$ cat src/rtl/fifo_sched.sv
// fifo_sched: round-robin write/read arbiter in front of a single-port block FIFO.
// A 2-entry output buffer with read credits hides the FIFO's registered read latency.
`timescale 1ns/1ps
module fifo_sched #(
  parameter int DATA_WIDTH = 128,
  parameter int CNT_WIDTH  = 32
) (
  input  logic                  clk,
  input  logic                  reset,
  input  logic                  s_valid,
  input  logic [DATA_WIDTH-1:0] s_data,
  output logic                  s_ready,
  output logic                  m_valid,
  output logic [DATA_WIDTH-1:0] m_data,
  input  logic                  m_ready,
  output logic                  fifo_write_e,
  output logic [DATA_WIDTH-1:0] fifo_wdata,
  output logic                  fifo_read_e,
  input  logic [DATA_WIDTH-1:0] fifo_rdata,
  input  logic                  fifo_full,
  input  logic                  fifo_empty,
  input  logic                  fifo_ready,
  output logic [CNT_WIDTH-1:0]  words_in,
  output logic [CNT_WIDTH-1:0]  words_out
);

  typedef enum logic [1:0] {
    BUF_EMPTY = 2'd0,
    BUF_ONE   = 2'd1,
    BUF_TWO   = 2'd2
  } buf_state_t;

  typedef enum logic {
    GRANT_WRITE = 1'b0,
    GRANT_READ  = 1'b1
  } grant_t;

  buf_state_t            buf_state;
  grant_t                last_grant;
  logic                  inflight;
  logic [DATA_WIDTH-1:0] buf_head;
  logic [DATA_WIDTH-1:0] buf_tail;
  logic [1:0]            buf_cnt;
  logic                  wr_ok;
  logic                  rd_ok;
  logic                  wr_grant;
  logic                  rd_grant;
  logic                  buf_push;
  logic                  buf_pop;

  always_comb begin
    buf_cnt = 2'd0;
    case (buf_state)
      BUF_ONE: buf_cnt = 2'd1;
      BUF_TWO: buf_cnt = 2'd2;
      default: buf_cnt = 2'd0;
    endcase
  end

  // A pop is only issued when the word it returns is guaranteed a buffer slot;
  // holding off while a pop is in flight covers the lag of the registered empty flag.
  assign wr_ok = s_valid & ~fifo_full & fifo_ready & ~reset;
  assign rd_ok = ~fifo_empty & fifo_ready & ~inflight & ~reset &
                 ((buf_cnt + {1'b0, inflight}) < 2'd2);

  always_comb begin
    wr_grant = wr_ok;
    rd_grant = rd_ok;
    if (wr_ok && rd_ok) begin
      wr_grant = (last_grant == GRANT_READ);
      rd_grant = (last_grant == GRANT_WRITE);
    end
  end

  assign s_ready      = wr_grant;
  assign fifo_write_e = wr_grant;
  assign fifo_read_e  = rd_grant;
  assign fifo_wdata   = s_data;
  assign buf_push     = inflight;
  assign buf_pop      = m_valid & m_ready;
  assign m_data       = buf_head;

  always_ff @(posedge clk) begin
    if (reset) begin
      last_grant <= GRANT_READ;
      inflight   <= 1'b0;
      words_in   <= '0;
      words_out  <= '0;
    end else begin
      if (wr_grant) begin
        last_grant <= GRANT_WRITE;
      end else if (rd_grant) begin
        last_grant <= GRANT_READ;
      end
      inflight <= rd_grant;
      if (s_valid && s_ready) begin
        words_in <= words_in + CNT_WIDTH'(1);
      end
      if (buf_pop) begin
        words_out <= words_out + CNT_WIDTH'(1);
      end
    end
  end

  // Output buffer: head is always the oldest word, tail only used in BUF_TWO.
  always_ff @(posedge clk) begin
    if (reset) begin
      buf_state <= BUF_EMPTY;
      m_valid   <= 1'b0;
      buf_head  <= '0;
      buf_tail  <= '0;
    end else begin
      case (buf_state)
        BUF_EMPTY: begin
          if (buf_push) begin
            buf_head  <= fifo_rdata;
            buf_state <= BUF_ONE;
            m_valid   <= 1'b1;
          end
        end
        BUF_ONE: begin
          case ({buf_push, buf_pop})
            2'b10: begin
              buf_tail  <= fifo_rdata;
              buf_state <= BUF_TWO;
            end
            2'b01: begin
              buf_state <= BUF_EMPTY;
              m_valid   <= 1'b0;
            end
            2'b11: buf_head <= fifo_rdata;
            default: buf_state <= BUF_ONE;
          endcase
        end
        BUF_TWO: begin
          if (buf_pop) begin
            buf_head  <= buf_tail;
            buf_state <= BUF_ONE;
          end
        end
        default: begin
          buf_state <= BUF_EMPTY;
          m_valid   <= 1'b0;
        end
      endcase
    end
  end

  assert property (@(posedge clk) disable iff (reset) !(buf_push && buf_state == BUF_TWO));

endmodule

$ cat config.mk
export PLATFORM = ihp-sg13g2
export DESIGN_NAME = fifo_sched
export DESIGN_NICKNAME = d
export VERILOG_FILES = /design/src/rtl/fifo_sched.sv
export SDC_FILE = /design/constraint.sdc
export NUM_CORES = 1
export LEC_CHECK = 0
export ABC_AREA = 0
export BUFFER_PORTS_ARGS = -buffer_cell sg13g2_buf_2
export CAP_MARGIN = 5
export CORE_MARGIN = 20
export CORE_UTILIZATION = 40
export CTS_CLUSTER_DIAMETER = 100
export DETAILED_ROUTE_END_ITERATION = 10
export GPL_TIMING_DRIVEN = 0
export PLACE_DENSITY_LB_ADDON = 0.3
export SETUP_SLACK_MARGIN = 0.4
export SLEW_MARGIN = 30
export SYNTH_ARGS = -nofsm -noshare
export SYNTH_HDL_FRONTEND = slang
export SYNTH_SLANG_ARGS = --single-unit
$ cat constraint.sdc
create_clock -name clk -period 1.4 [get_ports clk]
set_input_delay 0.28 -clock clk [delete_from_list [all_inputs] [get_ports clk]]
set_output_delay 0.28 -clock clk [all_outputs]
set_load 0.02 [all_outputs]
==> results of run 1 <==
-- stage by stage --
stage               setup WS (ns)  setup TNS, ns
floorplan                   0.109              0
global placement           -0.326         -57.62
detailed placement         -0.948        -192.28
CTS                        -0.241         -10.76
global route               -0.382         -51.69
finish                     -0.264         -24.37
-- final timing paths --
path,from,end,slack [ns],depth (start not counted)
worst max-delay path,buf_state[0],s_ready,-0.26,9
worst min-delay path,fifo_rdata[66],buf_tail[66],0.12,3
worst max register to register,buf_state[1],m_data[17],-0.24,17
worst min register to register,buf_tail[89],buf_tail[89],0.30,2
-- where the power goes --
group / total (mW) / internal [mW] / switching, mW
Combinational: 2.33 / 1.12 / 1.21
Clock: 8.47 / 5.54 / 2.94
Sequential: 13.0 / 12.9 / 0.118
Total: 23.8 / 19.6 / 4.26
-- cell usage in the layout (no fill, tap or decap), types with 35 or more instances in the layout --
master and count:
nor3_2 116, tiehi 325, nand2_1 142, a21oi_2 121, nor2_1 146, buf_16 137
nand2_2 135, buf_2 423, mux2_1 128, buf_8 175, buf_1 247, dfrbpq_1 239
a21oi_1 35, dfrbpq_2 86, nor2_2 158
-- flip-flops by register name, indices dropped and copies added (netlist names) --
register    cells
words_in       32
buf_push        1
buf_state       2
m_valid         1
buf_tail      128
m_data        128
words_out      32
last_grant      1
-- worst register-to-register path, stage by stage (launching register included) --
cell	delay (ns)
dfrbpq_2	0.19
buf_8	0.07
buf_1	0.08
buf_8	0.07
nand2b_1	0.08
a21oi_2	0.08
a21o_1	0.14
buf_8	0.09
buf_8	0.07
buf_8	0.07
buf_16	0.08
buf_16	0.09
buf_8	0.08
buf_8	0.07
buf_16	0.07
buf_16	0.08
nor2_2	0.06
nor3_2	0.04
-- logic make-up (layout without fill, tap and decap cells) --
| logic type | after synthesis | in the layout | share of synthesized area (%) |
|---|---|---|---|
| AND/OR/NAND/NOR | 822 | 822 | 22.8 |
| XOR/XNOR | 42 | 42 | 2.09 |
| AO/OA/AOI/OAI | 181 | 181 | 5.71 |
| flip-flops | 325 | 325 | 54.6 |
| multiplexers | 128 | 128 | 7.96 |
| buffers and inverters | 265 | 1024 | 6.84 |
| other | 1 | 325 | 0.0249 |
-- layout make-up --
cell class / count / area, um^2
fill: 3127 / 22600
sequential: 325 / 16100
multi-input combinational: 1173 / 13800
timing repair buffer: 698 / 10200
buffer: 258 / 3800
clock buffer: 59 / 2440
tie: 325 / 2360
inverter: 7 / 38.1
clock inverter: 2 / 16.3
-- timing repair --
action | 4_1_cts | 5_1_grt
resized for setup | 571 | 338
hold buffers | 0 | 0
endpoints found under the hold margin | 0 | 0
pin swaps | 76 | 47
setup endpoints to repair | 358 | 410
setup buffers | 93 | 33
-- per-layer routing --
metal | vias to the layer above | track usage [%] | wire (um)
Metal1 | 7842 | - | -
Metal2 | 7208 | 29.0 | 50200
Metal3 | 261 | 16.9 | 36400
Metal4 | 4 | 0.216 | 2150
Metal5 | - | 0 | 18
==> metrics.yaml, run 1 <==
outcome: "finished with violations"
violations: "setup timing"
drive_gt1_share_pct: 49.1
finalCritPeriodShare_pct: 119
numCtsBuffers: 51
netlist.area_leader.share_pct: 54.6
worstSetupPathType: "reg -> out"
grt_max_degree: 9
drc: 0
dp_cells: 2660
cts_buffer_depth: 3
cap_violations: 0
synth_cell_types: 33
critPathLaunchType: "flop"
drv_fanout: 0
fp.dieW_um: 310
root_buffer: "buf_8"
grt-ovfl-total: 0
fin_nets: 3102
cp_cell_sequence: "nand2b_1 -> buf_2 -> nand3b_1 -> buf_2 -> buf_8 -> buf_16 -> and2_2 -> buf_8 -> buf_16"
drv_slew: 0
p_per_area_nw_per_um2: 489
crit_buf_inv: 6
cp_top_family: "buffers and inverters"
avgSynthCellArea_um2: 16.5
synth_area_um2: 29200
worstPathArrival_ns: 1.38
syn_to_final_growth_pct: 67.2
cts_num_sinks: 325
clock-skew-final_ns: 0.0119
layout_min_cycle_time_ns: 1.66
finalPower_mw: 23.8
worstPathRequired_ns: 1.12
placementRows: 70
hold_viol: 0
worst_pin_slew_ns: 0.292
vias_per_cell: 5.38
taps: 0
yosysTopAreaCell: "dfrbpq_1"
clk-insertion-delay-late_ns: 0.34
yosys_warnings: 1
antenna_found_initial: 0
rsz0062_at_grt: "yes"
slowest_stage: "dfrbpq_2"
setup_viol: 260
fmax_mhz: 601
routed_wl_um: 88800
synthCells: 1764
ys_ff_latch: 325
vdd_drop_max_mv: 12.6
h-tree-depth: 3
n_antenna_cell: 0
utilization_pct: 68.3
hold_path.class: "in -> reg"
seq_area_frac_synth_pct: 54.6
synth_area_leaders: "dfrbpq_1, mux2_1, nor2_1"
wl_per_cell_um: 31.2
place_congestion: 0.664
initial_core_util_pct: 40.9
die-area_um2: 96100
yosysMostFrequentCell: "dfrbpq_1"
placed_area_um2: 38600
grtUsageTotal_pct: 11.2
drt.antenna.violating_nets: 0
ys.flop_type: "dfrbpq_1"
slew-limit-headroom_pct: 88.4
final.setup.worst_slack_ns: -0.264
die_h_um: 310
power.leakage_nw: 1940
max_stage_delay_ns: 0.22
cp-end-kind: "output pin"
clk_pin_slew_ns: 0.03
pin_count: 587
grt_pass1_wl_um: 125000
dr.pass1.iters: 5
netlist_top_cells_count: "dfrbpq_1, nor2_1, nand2_1"
grt_pass1_vias: 16075
vias: 15315
drtIter0Drc: 807
finalInstanceArea_um2: 48800
io_buffers: 458
hold_slack_ns: 0.122
dp_hpwl_um: 66200
crit_fanout: 6
cts_tree: "done"
core_um2: 71400
fin_cells: 2847
Note: power is estimated with default switching activity, not from simulation.
==> run 2: changes to the inputs <==
--- a/config.mk
+++ b/config.mk
@@ -8,6 +8,8 @@
 export ABC_AREA = 0
 export BUFFER_PORTS_ARGS = -buffer_cell sg13g2_buf_2
 export CAP_MARGIN = 5
+export CELL_PAD_IN_SITES_DETAIL_PLACEMENT = 0
+export CELL_PAD_IN_SITES_GLOBAL_PLACEMENT = 1
 export CORE_MARGIN = 20
 export CORE_UTILIZATION = 40
 export CTS_CLUSTER_DIAMETER = 100
==> run 2 against run 1 <==
The run still ends with setup timing unresolved. Die area is the same. Hold slack lost 0.0055 ns. Setup slack gained 0.10 ns. Register-to-register slack gained 0.21 ns. Fmax grew 6.7%. Flip-flop and latch count is the same. Power shrank 1.5%. Combinational power shrank 8%. Routed wire length shrank 8.2%. Critical path depth grew 1. Clock power shrank 2%. Sequential share of layout area grew 1.2 points. Critical path type unchanged. Largest cell class unchanged. Largest power group unchanged.
==> metrics.yaml, run 2 (synthesis results as in run 1) <==
max_stage_delay_ns: 0.18  # was 0.22 ns
vdd_drop_max_mv: 11.8  # was 12.6 mV
antenna_found_initial: 0  # unchanged
fin_nets: 3058  # was 3102
final.setup.worst_slack_ns: -0.160  # was -0.264 ns
numCtsBuffers: 50  # was 51
io_buffers: 458  # unchanged
worstPathRequired_ns: 1.12  # about the same
metal4_length_um: 1450  # was 2150 um
power.leakage_nw: 1970  # was 1940 nW
grt-ovfl-total: 0  # unchanged
outcome: "finished with violations"  # unchanged
dp_cells: 2660  # unchanged
layout_commonest_cell: "buf_2"  # unchanged
clk-insertion-delay-late_ns: 0.34  # about the same
cts_buffer_depth: 3  # unchanged
crit_buf_inv: 7  # was 6
h-tree-depth: 3  # unchanged
cp-end-kind: "output pin"  # unchanged
core_um2: 71400  # unchanged
cp_top_family: "buffers and inverters"  # unchanged
cp_cell_sequence: "buf_8 -> nand2b_1 -> buf_2 -> nand3b_1 -> buf_2 -> buf_8 -> buf_16 -> and2_2 -> buf_8 -> buf_16"  # was nand2b_1 -> buf_2 -> nand3b_1 -> buf_2 -> buf_8 -> buf_16 -> and2_2 -> buf_8 -> buf_16
finalPower_mw: 23.5  # was 23.8 mW
ff2ff_setup_slack_ns: -0.03  # was -0.24 ns
drc: 0  # unchanged
grtUsageTotal_pct: 10.4  # was 11.2%
p_per_area_nw_per_um2: 504  # was 489 nW/um^2
wl_per_cell_um: 29.1  # was 31.2 um
final.setup.tns_ns: -0.412  # was -24.37 ns
clk_pin_slew_ns: 0.03  # about the same
drtIter0Drc: 774  # was 807
worst_pin_slew_ns: 0.285  # was 0.292 ns
drv_slew: 0  # unchanged
utilization_pct: 65.3  # was 68.3%
placementRows: 70  # unchanged
vias_per_cell: 5.15  # was 5.38
slowest_stage: "dfrbpq_2"  # unchanged
hold_viol: 0  # unchanged
worstPathArrival_ns: 1.28  # was 1.38 ns
dr.pass1.iters: 5  # unchanged
cts_num_sinks: 325  # unchanged
cts_tree: "done"  # unchanged
initial_core_util_pct: 40.9  # unchanged
fp.dieW_um: 310  # unchanged
drv_fanout: 0  # unchanged
dr.max_layer_used: "Metal5"  # unchanged
hold_slack_ns: 0.116  # was 0.122 ns
place_congestion: 0.623  # was 0.664
crit_path_frequent_cell: "buf_8"
wl_metal2_um: 44800  # was 50200 um
pin_count: 587  # unchanged
grt_max_degree: 9  # unchanged
die-area_um2: 96100  # unchanged
vias: 14422  # was 15315
fmax_mhz: 641  # was 601 MHz
clock-skew-final_ns: 0.00824  # was 0.0119 ns
worstSetupPathType: "reg -> out"  # unchanged
setup_viol: 15  # was 260
cap_violations: 0  # unchanged
hold_path.class: "in -> reg"  # unchanged
syn_to_final_growth_pct: 59.9  # was 67.2%
violations: "setup timing"  # unchanged
fin_cells: 2802  # was 2847
critPathLaunchType: "flop"  # unchanged
slew-limit-headroom_pct: 88.6  # was 88.4%
grt_pass1_wl_um: 115000  # was 125000 um
metal3RoutedLength_um: 35300  # was 36400 um
layout_min_cycle_time_ns: 1.56  # was 1.66 ns
dp_hpwl_um: 63500  # was 66200 um
hold_buffers: 0  # unchanged
mostFrequentLayoutCells: "buf_2, tiehi, dfrbpq_1, buf_1, nand2_2"  # was buf_2, tiehi, buf_1, dfrbpq_1, buf_8
rsz0062_at_grt: "yes"  # unchanged
n_antenna_cell: 0  # unchanged
drt.antenna.violating_nets: 0  # unchanged
die_h_um: 310  # unchanged
grt_pass1_vias: 14996  # was 16075
crit_fanout: 5  # was 6
drive_gt1_share_pct: 46.0  # was 49.1%
root_buffer: "buf_8"  # unchanged
finalCritPeriodShare_pct: 111  # was 119%
routed_wl_um: 81500  # was 88800 um
taps: 0  # unchanged
-- run 2: cell types whose count changed in the layout (fill, tap and decap cells not counted), sizes merged --
| cell | previous run | this run |
|---|---|---|
| buf | 1015 | 970 |
-- run 2: path summary, 6_finish.rpt --
path	from	cells past startpoint	endpoint
worst max-delay path	buf_state[1]	10	s_ready
worst min-delay path	fifo_rdata[120]	3	buf_tail[120]
worst max register to register	buf_state[1]	13	words_in[14]
worst min register to register	buf_tail[59]	2	buf_tail[59]
-- run 2: where the power goes --
group          internal (mW)  switching (mW)
Sequential              12.9           0.110
Combinational           1.02            1.14
Clock                   5.43            2.90
-- run 2: final cells by class --
type | count | area [um^2]
fillers | 3430 | 24700
flip-flops and latches | 325 | 15900
multi-input cells | 1173 | 13700
repair buffers | 655 | 8380
plain buffers | 258 | 3850
clock buffers | 57 | 2390
tie cells | 325 | 2360
inverters | 7 | 38.1
clock inverters | 2 | 12.7
-- run 2: routing by layer --
layer | vias to the layer above | GRT usage [%]
Metal1 | 7764 | -
Metal2 | 6505 | 25.9
Metal3 | 151 | 16.6
Metal4 | 2 | 0
Metal5 | - | 0
-- run 2: tightest hold or removal path, stage by stage --
cell     delay [ns]
buf_2          0.06
nand2_1        0.03
a21oi_1        0.05
-- run 2: stage by stage --
stage / area, um^2 / worst slack [ns]
final: 46600 / -0.160
after detailed placement: 38600 / -0.982
after CTS: 42500 / -0.229
after global routing: 46600 / -0.252
after floorplan: 33700 / 0.109
after global placement: 37800 / -0.352
-- run 2: repair_timing --
item | CTS | global route
pin swaps | 8 | 96
endpoints found under the setup margin | 365 | 443
resized for setup | 201 | 481
cloned | 0 | 0
setup buffers | 14 | 69
